### config.mk
export PLATFORM = asap7
export DESIGN_NAME = histogram_median_sequencer
export DESIGN_NICKNAME = d
export VERILOG_FILES = /design/src/rtl/histogram_ctrl_pkg.sv /design/src/rtl/median_search.sv /design/src/rtl/histogram_median_sequencer.sv
export SDC_FILE = /design/constraint.sdc
export NUM_CORES = 1
export LEC_CHECK = 0
export ABC_AREA = 1
export ABC_CLOCK_PERIOD_IN_PS = 750
export BUFFER_PORTS_ARGS = -buffer_cell BUFx4_ASAP7_75t_R
export CORE_MARGIN = 1.2
export CORE_UTILIZATION = 59
export CORNER = TC
export DETAILED_ROUTE_END_ITERATION = 10
export PLACE_DENSITY_LB_ADDON = 0.05
export SYNTH_ARGS = -nofsm -noshare
export SYNTH_HDL_FRONTEND = slang
export SYNTH_SLANG_ARGS = --single-unit
### constraint.sdc
# times in ps, capacitances in fF
create_clock -name clk -period 750 [get_ports clk]
set_input_delay 75 -clock clk [delete_from_list [all_inputs] [get_ports clk]]
set_output_delay 75 -clock clk [all_outputs]
set_load 2 [all_outputs]
### src/rtl/histogram_ctrl_pkg.sv
// Shared types and constants for the histogram median sequencer.
package histogram_ctrl_pkg;

  localparam int unsigned IMWIDTH_DEF  = 240;
  localparam int unsigned IMHEIGHT_DEF = 180;
  localparam int unsigned COUNT_W      = 16;
  localparam int unsigned BIN_W        = 8;
  localparam int unsigned IDX_W        = 8;

  typedef enum logic [2:0] {
    S_IDLE,
    S_ACCUM,
    S_GAP1,
    S_READ,
    S_GAP2,
    S_CLEAR,
    S_DONE
  } state_t;

  // Rank of the median event: ceil(count/2), computed without 16-bit overflow.
  function automatic logic [COUNT_W-1:0] median_target(input logic [COUNT_W-1:0] count);
    logic [COUNT_W:0] sum;
    sum = {1'b0, count} + (COUNT_W+1)'(1);
    return sum[COUNT_W:1];
  endfunction

endpackage

### src/rtl/median_search.sv
// Per-axis median finder: walks the streamed histogram bins and latches the
// first bin index whose cumulative count reaches the target rank.
module median_search
  import histogram_ctrl_pkg::*;
(
  input  logic               clk,
  input  logic               reset,
  input  logic               clear,
  input  logic [COUNT_W-1:0] target,
  input  logic               valid,
  input  logic [BIN_W-1:0]   binIn,
  output logic               found,
  output logic [IDX_W-1:0]   medianIdx
);

  logic [IDX_W-1:0]   idx;
  logic [COUNT_W-1:0] cum;
  logic [COUNT_W:0]   cum_sum;
  logic [COUNT_W-1:0] cum_next;

  assign cum_sum  = {1'b0, cum} + (COUNT_W+1)'(binIn);
  assign cum_next = cum_sum[COUNT_W] ? '1 : cum_sum[COUNT_W-1:0];

  // Until found, medianIdx tracks the latest index so a short stream still
  // reports the last valid bin.
  always_ff @(posedge clk) begin
    if (reset || clear) begin
      idx       <= '0;
      cum       <= '0;
      found     <= 1'b0;
      medianIdx <= '0;
    end else if (valid) begin
      idx <= idx + IDX_W'(1);
      cum <= cum_next;
      if (!found) begin
        medianIdx <= idx;
        if (cum_next >= target) found <= 1'b1;
      end
    end
  end

endmodule

### src/rtl/histogram_median_sequencer.sv
// Frame controller for computeHistogram: ACCUM -> READ -> CLEAR with median search.
// Optional ACCUM watchdog and timedOut port enabled by defining FRAME_TIMEOUT_EN.
module histogram_median_sequencer
  import histogram_ctrl_pkg::*;
#(
  parameter int unsigned IMWIDTH  = IMWIDTH_DEF,
  parameter int unsigned IMHEIGHT = IMHEIGHT_DEF
`ifdef FRAME_TIMEOUT_EN
  ,
  parameter int unsigned TIMEOUT_CYCLES = 32'd1 << 20
`endif
) (
  input  logic             clk,
  input  logic             reset,
  input  logic             frameStart,
  input  logic             frameEnd,
  input  logic             pixelValid,
  input  logic             pixelData,
  output logic             startHistogram,
  output logic             readHistogram,
  output logic             clearHistogram,
  input  logic [BIN_W-1:0] xHistogramIn,
  input  logic [BIN_W-1:0] yHistogramIn,
  input  logic             xValid,
  input  logic             yValid,
  input  logic             histogramClear,
  output logic             busy,
  output logic [IDX_W-1:0] medianX,
  output logic [IDX_W-1:0] medianY,
  output logic             medianValid,
  output logic             frameEmpty,
  output logic             frameDropped
`ifdef FRAME_TIMEOUT_EN
  ,
  output logic             timedOut
`endif
);

  // READ spans the longer stream; with IMWIDTH >= IMHEIGHT this is IMWIDTH+1 cycles.
  localparam int unsigned READ_LAST = (IMWIDTH > IMHEIGHT) ? IMWIDTH : IMHEIGHT;
  localparam int unsigned RC_W      = $clog2(READ_LAST + 1);

  state_t             state, state_next;
  logic               post_reset;
  logic [COUNT_W-1:0] event_count;
  logic [COUNT_W-1:0] target;
  logic [RC_W-1:0]    read_cnt;
  logic               wd_expire;
  logic               search_clear;
  logic               x_take, y_take;
  logic               x_found, y_found;
  logic               found_unused;
  logic [IDX_W-1:0]   x_idx, y_idx;

  assign target       = median_target(event_count);
  assign search_clear = (state == S_GAP1);
  assign x_take       = xValid && (state == S_READ);
  assign y_take       = yValid && (state == S_READ);
  assign found_unused = x_found & y_found;

  median_search u_search_x (
    .clk       (clk),
    .reset     (reset),
    .clear     (search_clear),
    .target    (target),
    .valid     (x_take),
    .binIn     (xHistogramIn),
    .found     (x_found),
    .medianIdx (x_idx)
  );

  median_search u_search_y (
    .clk       (clk),
    .reset     (reset),
    .clear     (search_clear),
    .target    (target),
    .valid     (y_take),
    .binIn     (yHistogramIn),
    .found     (y_found),
    .medianIdx (y_idx)
  );

`ifdef FRAME_TIMEOUT_EN
  logic [31:0] wd_count;

  assign wd_expire = (state == S_ACCUM) && (wd_count == 32'(TIMEOUT_CYCLES - 1));

  always_ff @(posedge clk) begin
    if (reset) begin
      wd_count <= '0;
      timedOut <= 1'b0;
    end else begin
      wd_count <= (state == S_ACCUM) ? wd_count + 32'd1 : '0;
      if (state == S_IDLE && frameStart) timedOut <= 1'b0;
      else if (wd_expire && !frameEnd)   timedOut <= 1'b1;
    end
  end
`else
  assign wd_expire = 1'b0;
`endif

  always_comb begin
    state_next     = state;
    startHistogram = 1'b0;
    readHistogram  = 1'b0;
    clearHistogram = 1'b0;
    busy           = (state != S_IDLE);
    medianValid    = (state == S_DONE);
    case (state)
      S_IDLE:  if (frameStart) state_next = S_ACCUM;
      S_ACCUM: begin
        startHistogram = pixelValid;
        if (frameEnd || wd_expire) state_next = S_GAP1;
      end
      S_GAP1:  state_next = S_READ;
      S_READ: begin
        readHistogram = 1'b1;
        if (read_cnt == RC_W'(READ_LAST)) state_next = S_GAP2;
      end
      S_GAP2:  state_next = S_CLEAR;
      S_CLEAR: begin
        clearHistogram = 1'b1;
        if (histogramClear) state_next = post_reset ? S_IDLE : S_DONE;
      end
      S_DONE:  state_next = S_IDLE;
      default: state_next = S_CLEAR;
    endcase
  end

  always_ff @(posedge clk) begin
    if (reset) begin
      state        <= S_CLEAR;
      post_reset   <= 1'b1;
      event_count  <= '0;
      read_cnt     <= '0;
      medianX      <= '0;
      medianY      <= '0;
      frameEmpty   <= 1'b0;
      frameDropped <= 1'b0;
    end else begin
      state        <= state_next;
      frameDropped <= frameStart && (state != S_IDLE);
      read_cnt     <= (state == S_READ) ? read_cnt + RC_W'(1) : '0;
      if (state == S_IDLE && frameStart)
        event_count <= '0;
      else if (state == S_ACCUM && pixelValid && pixelData && event_count != '1)
        event_count <= event_count + COUNT_W'(1);
      // Results are latched on the CLEAR->DONE edge so they are stable during the pulse.
      if (state == S_CLEAR && histogramClear) begin
        post_reset <= 1'b0;
        if (!post_reset) begin
          frameEmpty <= (event_count == '0);
          medianX    <= (event_count == '0) ? '0 : x_idx;
          medianY    <= (event_count == '0) ? '0 : y_idx;
        end
      end
    end
  end

endmodule

==> key figures, run 1 <==
Job
  – Max Cap Viol: 0

Timing
  – Min cycle time layout: 473.6 ps
  – Pins Over Slew Limit: 0
  – Final setup fails: 0
  – Setup TNS: 0 ps
  – Unrepaired setup endpoints after global routing: false
  – Max-slew headroom: between 10% and 20%
  – Max frequency: 2.111 GHz
  – Fin Clk Skew: ~5.7 ps
  – Final hold vios: 0
  – Final period util: about 63%
  – Final Worst Setup Slack: 276.4 ps
  – Worst-Margin Slew: 263.2 ps

Detailed routing
  – DRT iter0 DRCs: 70
  – DRT Pass-1 Iters: 3
  – Routed wire length: 1.906 mm
  – Via Count: about 7500
  – Drc violations: 0
  – Detailed-route wire length per cell: 1.711 um
  – DRT antenna net count: 0
  – Routed vias/inst: 6.762

Min path
  – HP Class: input port to flip-flop

Logic synthesis
  – Area leader, netlist: DFFHQNx1
  – Synth Warn #: 1
  – Synth unique cells: 40
  – Post-Syn Nets: 1004
  – Async S/R FF share, synth: 0%
  – Most common cell in the netlist: INVx1
  – Avg Cell Area, Syn: about 0.12 um^2
  – Sequential-to-total area share from yosys stat: 28.62%
  – Post-synthesis cell count: 977
  – Commonest cells in the netlist: INVx1 (170), DFFHQNx1 (112), NOR2x1 (97)
  – Synthesized flop and latch total: 112
  – Top post-synthesis cells by area: DFFHQNx1 (29%), OA21x2 (8.5%), NOR2x1 (7.4%), AOI21x1 (7.4%), XOR2x2 (6.7%)
  – Top FF cell, synth: DFFHQNx1
  – Synth top area share: 28.62%
  – Cell Area, Synth: 114.1 um^2

Placed design
  – Final HPWL DP: approximately 1.5 mm
  – Port Buffer Count: 47
  – Final GP Congestion: 0.5641
  – Dpl cells: 1098
  – DP Worst Slack: around 250 ps

Clock tree
  – Hold Buf Count CTS: 0
  – Post-cts sizing count: 0
  – Clk buf depth: 2
  – Worst skew pair latency: about 70 ps
  – Clock slew at reported path FFs: around 36 ps
  – Clock sink count: between 100 and 150
  – Root buffer cell: BUFx4
  – CTS tree: built
  – Post-CTS setup buffer count: 0
  – CTS H-tree lvls: 3
  – CTS buffer count: 9

Finish
  – Share of cells above drive strength 1: 29.98%
  – Area Growth Syn to Fin: 6.898%
  – Final Non-Filler Cells: 1114
  – Layout net count: 1036
  – FILL cells: approximately 1100
  – Antenna diodes: 0

Die
  – Die Width: 16.31 um
  – Area of the core: around 190 um^2
  – Die area: 266.0 um^2
  – Die Height: 16.31 um
  – Site Rows: 50
  – Io pins: 48
  – Initial Util: 61.16%

Worst setup path
  – CP required: 810 ps
  – WS Path Type: flip-flop to flip-flop
  – CP endpoint kind: flip-flop
  – Startpoint Class: flip-flop
  – Crit path max fanout: 16
  – Reg2reg setup slack: ~280 ps
  – Reg2reg path depth: 15
  – CP arrival: 534 ps
  – CP startpoint: u_search_y.cum[0]
  – Worst reg2reg endpoint: u_search_y.found
  – Worst setup path end: u_search_y.found
  – Worst reg2reg startpoint: u_search_y.cum[0]

Power
  – Leak Pwr: roughly 120 nW
  – Peak supply drop: 1.324 mV
  – PD cells: 4094 nW/um^2

Global routing
  – First-pass GRT wire length: 3.169 mm
  – Total grt overflow: 0
  – Number of global-route vias before repair: 6942
  – Largest net degree at the start of global routing: 40
  – GRT Resource Usage Total: 8.940%

Outcome
  – Status: finished, final reports clean
kinds of logic (layout without fill, tap and decap cells):
kind of cell	after synthesis	after routing	share of synthesized area (%)
AOI/OAI and AO/OA	284	284	27.25
adders and majority gates	6	6	0.8176
buffers and inverters	206	243	8.968
DFF	112	112	28.62
and+or+nand+nor	311	311	26.15
xor gates and xnor gates	58	58	8.201
cells in the final DEF, fill, tap and decap left out, types with 2 or more instances in the layout:
cell type,n
XNOR2x1,2
AND5x1,2
NAND2x2,6
NOR3x1,3
OA21x2,95
OAI21x1,44
INVx2,8
NAND3x1,16
MAJx2,4
OA211x2,11
BUFx4,56
AO21x1,39
NOR2x2,5
INVx5,2
AND2x2,49
NAND2x1,73
OR2x2,4
INVx1,170
XOR2x2,48
AOI22x1,5
AO22x1,14
AND3x1,39
AND4x1,5
DFFHQNx1,112
XOR2x1,2
CKINVDCx5p33,2
OR3x1,8
OAI22x1,2
FAx1,2
XNOR2x2,6
NOR2x1,97
AOI21x1,72
worst min path at each step:
stage / startpoint / to / slack (ps) / depth (start not counted)
final: frameStart / frameDropped / 24 / 2
after floorplan: u_search_x.medianIdx[1] / u_search_x.medianIdx[1] / 53 / 1
after global placement: u_search_x.medianIdx[1] / u_search_x.medianIdx[1] / 55 / 1
after global routing: frameStart / frameDropped / 21 / 2
after detailed placement: u_search_x.medianIdx[1] / u_search_x.medianIdx[1] / 55 / 1
after CTS: frameStart / frameDropped / 23 / 2
sequential cells by signal, summed over array words and instances, names as in the netlist, 3 cells and up:
| register | cells |
|---|---|
| event_count | 16 |
| state | 3 |
| medianY | 8 |
| u_search_y.cum | 16 |
| medianX | 8 |
| u_search_x.idx | 8 |
| u_search_x.medianIdx | 8 |
| u_search_x.cum | 16 |
| u_search_y.idx | 8 |
| read_cnt | 8 |
| u_search_y.medianIdx | 8 |
per-layer routing:
metal	vias up	routed length (um)	global-route usage (%)
M1	3190	-	-
M2	4079	817	21.03
M3	234	949	18.49
M4	30	108	2.112
M5	0	32	1.581
M6	0	0	0
M7	-	0	0
where the power goes:
part	total (mW)	internal, mW	switching, mW	leakage (nW)
logic	0.189	0.0858	0.104	90.2
clock network	0.0970	0.0295	0.0675	2.06
registers	0.213	0.199	0.0140	24.6
stage by stage:
| step | util (%) | power [mW] | hold WS, ps | instance area, um^2 |
|---|---|---|---|---|
| finish | 65.38 | 0.4995 | 24.06 | 122.0 |
| global route | 65.38 | 0.5164 | 20.85 | 122.0 |
| global placement | 64.13 | 0.4101 | 55.40 | 119.7 |
| detailed placement | 64.13 | 0.4109 | 55.29 | 119.7 |
| CTS | 65.38 | 0.5019 | 23.47 | 122.0 |
| floorplan | - | 0.3879 | 53.43 | 114.1 |
area by class of cell:
cell class,count,area (um^2),area share [%]
Clock inverter,6,1.341,1.099
Multi-Input combinational cell,659,71.24,58.39
Timing Repair Buffer,47,4.797,3.932
Sequential cell,112,32.66,26.77
Tap cell,100,2.916,2.390
Inverter,180,8.063,6.609
Clock buffer,10,0.9914,0.8126
critical path, stage by stage (launching register included):
cell and delay, ps:
DFFHQNx1 65, INVx1 23, NAND2x1 20, FAx1 36, NAND3x1 18, AOI21x1 23, NAND2x1 18, AOI21x1 87
INVx3 47, NAND2x1 38, NOR2x1 21, NOR2x1 14, NAND2x1 12, NOR2x1 15, NAND3x1 13, AOI21x1 12
(Power assumes the default switching activity.)
==> run 2: changes to the inputs <==
--- a/config.mk
+++ b/config.mk
@@ -6,10 +6,10 @@
 export NUM_CORES = 1
 export LEC_CHECK = 0
 export ABC_AREA = 1
-export ABC_CLOCK_PERIOD_IN_PS = 750
+export ABC_CLOCK_PERIOD_IN_PS = 430
 export BUFFER_PORTS_ARGS = -buffer_cell BUFx4_ASAP7_75t_R
 export CORE_MARGIN = 1.2
-export CORE_UTILIZATION = 59
+export CORE_UTILIZATION = 56
 export CORNER = TC
 export DETAILED_ROUTE_END_ITERATION = 10
 export PLACE_DENSITY_LB_ADDON = 0.05
==> constraint.sdc (replaced) <==
# times in ps, capacitances in fF
create_clock -name clk -period 430 [get_ports clk]
set_input_delay 43 -clock clk [delete_from_list [all_inputs] [get_ports clk]]
set_output_delay 43 -clock clk [all_outputs]
set_load 2 [all_outputs]
==> run 2 against run 1 <==
  * Sequential cell count did not move
  * Wire length rose by 0.37%
  * Die area rose by 4.6%
  * Maximum frequency rose by 15%
  * Sequential share of layout area fell by 0.54 points
  * Via count rose by 0.98%
  * Cell count rose by 2.1%
==> key figures, run 2 (synthesis gave the netlist of run 1 again) <==
Outcome
  – Status: finished, final reports clean

Detailed routing
  – DRT antenna net count: 0 (unchanged)
  – Routed wire length: 1.913 mm (+0.37%)
  – DRT iter0 DRCs: 118 (+69%)
  – Drc violations: 0 (unchanged)
  – DRT Pass-1 Iters: 3 (unchanged)
  – Routed vias/inst: 6.690 (-1.1%)
  – Via Count: 7607 (+0.98%)
  – Detailed-route wire length per cell: 1.682 um (-1.7%)

Worst setup path
  – Most used cell along the critical path: AOI21x1
  – Crit path max-delay cell type: DFFHQNx1
  – Crit path max fanout: 8 (-8)
  – CP required: 488 ps (-323 ps)
  – Startpoint Class: flip-flop
  – CP peak stage delay: 67 ps (-20 ps)
  – Crit path cell chain: INVx1, NAND2x1, FAx1, NAND3x1, AOI21x1, NAND2x1, AOI21x1, BUFx6f, AOI21x1, XOR2x2, NOR2x1, NAND2x1, OAI21x1, NAND3x1, AOI21x1
  – CP arrival: 471 ps (-63 ps)
  – WS Path Type: flip-flop to flip-flop
  – CP endpoint kind: flip-flop

Die
  – Io pins: 48 (unchanged)
  – Die Width: 16.68 um (+2.3%)
  – Site Rows: 52 (+4.0%)
  – Area of the core: 199.4 um^2 (+6.8%)
  – Initial Util: 57.24% (-3.9 points)
  – Die Height: 16.68 um (+2.3%)
  – Die area: 278.1 um^2 (+4.6%)

Min path
  – HP Class: input port to flip-flop

Power
  – Pint: 0.5618 mW (+79%)
  – Net switching power: 0.3286 mW (+78%)
  – Reg power frac: 41.7% (-0.9 points)
  – PD cells: 7152 nW/um^2 (+75%)
  – Switching share of power: 36.90% (-0.15 points)
  – Comb power frac: 37.8% (about the same)
  – Peak supply drop: 2.078 mV (+57%)
  – Leak Pwr: 120.5 nW (+3.2%)
  – Power share of the clock group: 20.5% (+1.1 points)

Clock tree
  – Clock slew at reported path FFs: 38 ps (about the same)
  – CTS H-tree lvls: 3 (unchanged)
  – Clk buf depth: 2 (unchanged)
  – Root buffer cell: BUFx4
  – CTS tree: built
  – Clock sink count: 112 (unchanged)
  – CTS buffer count: 9 (unchanged)
  – Worst skew pair latency: 71 ps (about the same)

Timing
  – Hold slack: 5.157 ps (-18.90 ps)
  – Pins Over Slew Limit: 0 (unchanged)
  – Final Worst Setup Slack: 16.40 ps (-260.0 ps)
  – Min cycle time layout: 413.6 ps (-60.02 ps)
  – Max-slew headroom: 60.57% (+43 points)
  – Final setup fails: 0 (unchanged)
  – Final period util: 96.19% (+33 points)
  – Final hold vios: 0 (unchanged)
  – Max frequency: 2.418 GHz (+15%)
  – Fin Clk Skew: 6.436 ps (+0.6886 ps)
  – Worst-Margin Slew: 126.2 ps (-137.0 ps)
  – Setup TNS: 0 ps (unchanged)

Global routing
  – First-pass GRT wire length: 3.197 mm (+0.88%)
  – Total grt overflow: 0 (unchanged)
  – GRT Resource Usage Total: 8.552% (-0.39 points)
  – Largest net degree at the start of global routing: 39 (-2.5%)
  – Number of global-route vias before repair: 6998 (+0.81%)

Job
  – Max Cap Viol: 0 (unchanged)

Finish
  – Area occupied by multi-input gates: 71.24 um^2 (unchanged)
  – Layout net count: 1055 (+1.8%)
  – Seq. cell area: 32.66 um^2 (unchanged)
  – Area Growth Syn to Fin: 9.096%
  – Highest-count cells in the layout ignoring fill and taps: INVx1 (170), DFFHQNx1 (112), NOR2x1 (97)
  – Fin area: 124.5 um^2 (+2.1%)
  – Share of cells above drive strength 1: 31.27% (+1.3 points)
  – Antenna diodes: 0 (unchanged)
  – Most common cell after layout, fill and taps aside: INVx1
  – FILL cells: 1145 (+7.2%)
  – Biggest regs: event_count x16, u_search_x.cum x16, u_search_y.cum x16

Placed design
  – Placed cell area: 121.1 um^2 (+1.2%)
  – Final GP Congestion: 0.5489 (-2.7%)
  – Port Buffer Count: 47 (unchanged)
  – DP Worst Slack: 16.38 ps (-230.7 ps)
  – Final HPWL DP: 1.528 mm (+0.87%)
run 2: layout make-up:
type                       instances  share of cell area [%]
sequential                       112                   26.23
clock inverter                     6                   1.487
timing repair buffer              66                   5.258
inverter                         180                   6.475
clock buffer                      10                  0.9016
multi-input combinational        659                   57.21
tap                              104                   2.436
run 2: power by group through the flow:
stage / sequential (mW) / clock (mW) / combinational, mW
2_1_floorplan: 0.382 / 0 / 0.295
3_3_place_gp: 0.386 / 0 / 0.334
3_5_place_dp: 0.386 / 0 / 0.335
4_1_cts: 0.371 / 0.185 / 0.336
5_1_grt: 0.373 / 0.194 / 0.353
6_report: 0.371 / 0.183 / 0.336
run 2: timing repair:
| item | in CTS | in global routing |
|---|---|---|
| resized for setup | 0 | 3 |
| setup buffers | 0 | 2 |
| endpoints found under the hold margin | 3 | 0 |
| endpoints found under the setup margin | 0 | 1 |
| hold buffers | 2 | 0 |
run 2: stage by stage:
stage	std cells	util (%)	power [mW]
floorplan	977	-	0.6765
global placement	1117	60.73	0.7203
detailed placement	1117	60.73	0.7210
CTS	1135	62.30	0.8925
global route	1137	62.45	0.9202
finish	1137	62.45	0.8905
run 2: routing by layer:
metal | vias up | wire length [um] | GRT usage [%]
M1 | 3226 | - | -
M2 | 4119 | 819 | 20.02
M3 | 225 | 962 | 17.80
M4 | 37 | 95 | 1.788
M5 | 0 | 36 | 1.724
M6 | 0 | 0 | 0
M7 | - | 0 | 0
run 2: worst paths after layout:
kind / start / to / slack [ps] / cells after the start
max: u_search_y.cum[0] / u_search_y.found / 16 / 15
min: histogramClear / post_reset / 5 / 3
max reg2reg: u_search_y.cum[0] / u_search_y.found / 16 / 15
min reg2reg: u_search_x.medianIdx[7] / u_search_x.medianIdx[7] / 54 / 1
run 2: critical path, delay by kind of cell, from the launching register on:
kind / cells / cell delay [ps]
simple gates: 6 / 113
flops: 1 / 67
fa+ha+maj: 1 / 30
compound gates: 5 / 103
buf+inv: 2 / 51
xor+xnor: 1 / 34
==> run 3: changes to the inputs <==
--- a/config.mk
+++ b/config.mk
@@ -7,11 +7,11 @@
 export LEC_CHECK = 0
 export ABC_AREA = 1
 export ABC_CLOCK_PERIOD_IN_PS = 430
-export BUFFER_PORTS_ARGS = -buffer_cell BUFx4_ASAP7_75t_R
 export CORE_MARGIN = 1.2
-export CORE_UTILIZATION = 56
+export CORE_UTILIZATION = 58
 export CORNER = TC
 export DETAILED_ROUTE_END_ITERATION = 10
+export DONT_BUFFER_PORTS = 1
 export PLACE_DENSITY_LB_ADDON = 0.05
 export SYNTH_ARGS = -nofsm -noshare
 export SYNTH_HDL_FRONTEND = slang
==> run 3 against run 2 <==
  * Power shrank 0.11%
  * Cell count shrank 3.5%
  * Clock skew grew 0.41 ps
  * Largest power group unchanged
  * Largest cell class unchanged
  * Worst setup slack gained 3.2 ps
  * Sequential share of layout area grew 0.99 points
==> key figures, run 3 (synthesis gave the netlist of run 1 again) <==
Die
  – Die area: 269.8 um^2 (-3.0%)
  – Area of the core: 191.8 um^2 (-3.8%)
  – Initial Util: 59.49% (+2.3 points)
  – Die Height: 16.43 um (-1.5%)
  – Site Rows: 51 (-1.9%)
  – Die Width: 16.43 um (-1.5%)
  – Io pins: 48 (unchanged)

Clock tree
  – CTS tree: built
  – CTS H-tree lvls: 3 (unchanged)
  – CTS buffer count: 9 (unchanged)
  – Root buffer cell: BUFx4
  – Clock sink count: 112 (unchanged)
  – Worst skew pair latency: 71 ps (about the same)
  – Clk buf depth: 2 (unchanged)
  – Clock slew at reported path FFs: 39 ps (+2 ps)

Min path
  – HP Class: input port to flip-flop

Timing
  – Max frequency: 2.437 GHz (+0.79%)
  – Fin Clk Skew: 6.849 ps (+0.4126 ps)
  – Final period util: 95.44% (-0.75 points)
  – Final hold vios: 0 (unchanged)
  – Unrepaired setup endpoints after global routing: false
  – Hold slack: 3.674 ps (-1.484 ps)
  – Pins Over Slew Limit: 0 (unchanged)
  – Final setup fails: 0 (unchanged)
  – Setup TNS: 0 ps (unchanged)
  – Max-slew headroom: 57.49% (-3.1 points)
  – Min cycle time layout: 410.4 ps (-3.223 ps)
  – Worst-Margin Slew: 136.0 ps (+9.883 ps)

Global routing
  – First-pass GRT wire length: 3.331 mm (+4.2%)
  – Number of global-route vias before repair: 7329 (+4.7%)
  – Largest net degree at the start of global routing: 39 (unchanged)
  – GRT Resource Usage Total: 9.342% (+0.79 points)
  – Total grt overflow: 0 (unchanged)

Finish
  – Area Growth Syn to Fin: 5.135%
  – Antenna diodes: 0 (unchanged)
  – Fin area: 120.0 um^2 (-3.6%)
  – Most common cell after layout, fill and taps aside: INVx1
  – Biggest regs: event_count x16, u_search_x.cum x16, u_search_y.cum x16
  – Share of cells above drive strength 1: 28.64% (-2.6 points)
  – Layout net count: 1017 (-3.6%)
  – Highest-count cells in the layout ignoring fill and taps: INVx1 (170), DFFHQNx1 (112), NOR2x1 (97)
  – Final Non-Filler Cells: 1097 (-3.5%)

Placed design
  – Dpl cells: 1066 (-4.6%)
  – Port Buffer Count: 0 (-100%)
  – Final HPWL DP: 1.606 mm (+5.1%)
  – Final GP Congestion: 0.5717 (+4.2%)
  – Placed cell area: 116.1 um^2 (-4.2%)

Detailed routing
  – Drc violations: 0 (unchanged)
  – Routed vias/inst: 6.963 (+4.1%)
  – Detailed-route wire length per cell: 1.820 um (+8.2%)
  – DRT antenna net count: 0 (unchanged)
  – Via Count: 7638 (+0.41%)
  – DRT iter0 DRCs: 88 (-25%)
  – Routed wire length: 1.997 mm (+4.4%)
  – DRT Pass-1 Iters: 3 (unchanged)

Worst setup path
  – WS Path Type: flip-flop to flip-flop
  – Crit path max fanout: 6 (-2)
  – CP endpoint kind: flip-flop
  – CP required: 487 ps (about the same)
  – CP arrival: 467 ps (-4 ps)
  – Startpoint Class: flip-flop

Power
  – Overall Power: 0.8896 mW (-0.11%)
  – PD cells: 7413 nW/um^2 (+3.7%)
  – Peak supply drop: 2.130 mV (+2.5%)
  – Leak Pwr: 113.7 nW (-5.6%)

Outcome
  – Status: finished, final reports clean

Job
  – Max Cap Viol: 0 (unchanged)
==> run 3: cell types whose count changed in the layout (fill, tap and decap cells not counted), sizes merged <==
cell	previous run	this run
BUF	76	38
CKINVDC	5	3
INV	181	183
==> run 3: cell type report <==
cell class	instances	area, um^2
multi-input cells	659	71.24
well taps	102	2.974
clock buffers	10	1.356
inverters	180	8.063
fillers	1059	71.85
flip-flops and latches	112	32.66
clock inverters	6	1.356
repair buffers	28	2.347
==> run 3: power breakdown <==
part / leakage (nW) / internal [mW] / total [mW] / switching, mW
combinational: 86.4 / 0.144 / 0.323 / 0.179
sequential: 24.6 / 0.347 / 0.371 / 0.0245
clock: 2.81 / 0.0731 / 0.196 / 0.123
total: 114 / 0.564 / 0.890 / 0.326
==> run 3: critical path: stages (launching register included) <==
cell and delay, ps:
DFFHQNx1 66, INVx1 23, NAND2x1 19, FAx1 35, NAND3x1 18, AOI21x1 24
NAND2x1 19, AOI21x1 26, BUFx6f 27, BUFx3 25, OAI21x1 16, INVx1 15
NOR2x1 15, OAI21x1 15, AOI21x1 13, OAI21x1 12, NAND3x1 13, AOI21x1 12
==> run 3: what timing repair did <==
item | 4_1_cts | 5_1_grt
setup buffers | 0 | 4
hold buffers | 11 | 0
setup endpoints to repair | 0 | 1
resized for setup | 0 | 0
endpoints found under the hold margin | 9 | 0
==> run 3: per-stage QoR <==
step | util [%] | setup slack, ps
floorplan | - | 19.54
global placement | 60.50 | 12.42
detailed placement | 60.50 | 5.019
CTS | 62.33 | 0.7986
global route | 62.55 | 3.327
finish | 62.55 | 19.62
==> run 3: path summary, 6_finish.rpt <==
| kind | endpoint | cells past startpoint | slack [ps] | start |
|---|---|---|---|---|
| worst max-delay path | u_search_y.found | 17 | 20 | u_search_y.cum[0] |
| worst min-delay path | u_search_x.cum[13] | 2 | 4 | xValid |
| worst max register to register | u_search_y.found | 17 | 20 | u_search_y.cum[0] |
| worst min register to register | u_search_x.medianIdx[1] | 1 | 55 | u_search_x.medianIdx[1] |
==> run 3: metal layers <==
metal,GRT usage [%],part of all wire [%],vias to the layer above,wire length [um]
M1,-,-,3149,-
M2,21.07,40,4153,808
M3,20.07,51,295,1014
M4,1.809,6.4,37,128
M5,2.020,2.3,2,45
M6,0,0,2,0
M7,0,0,-,0
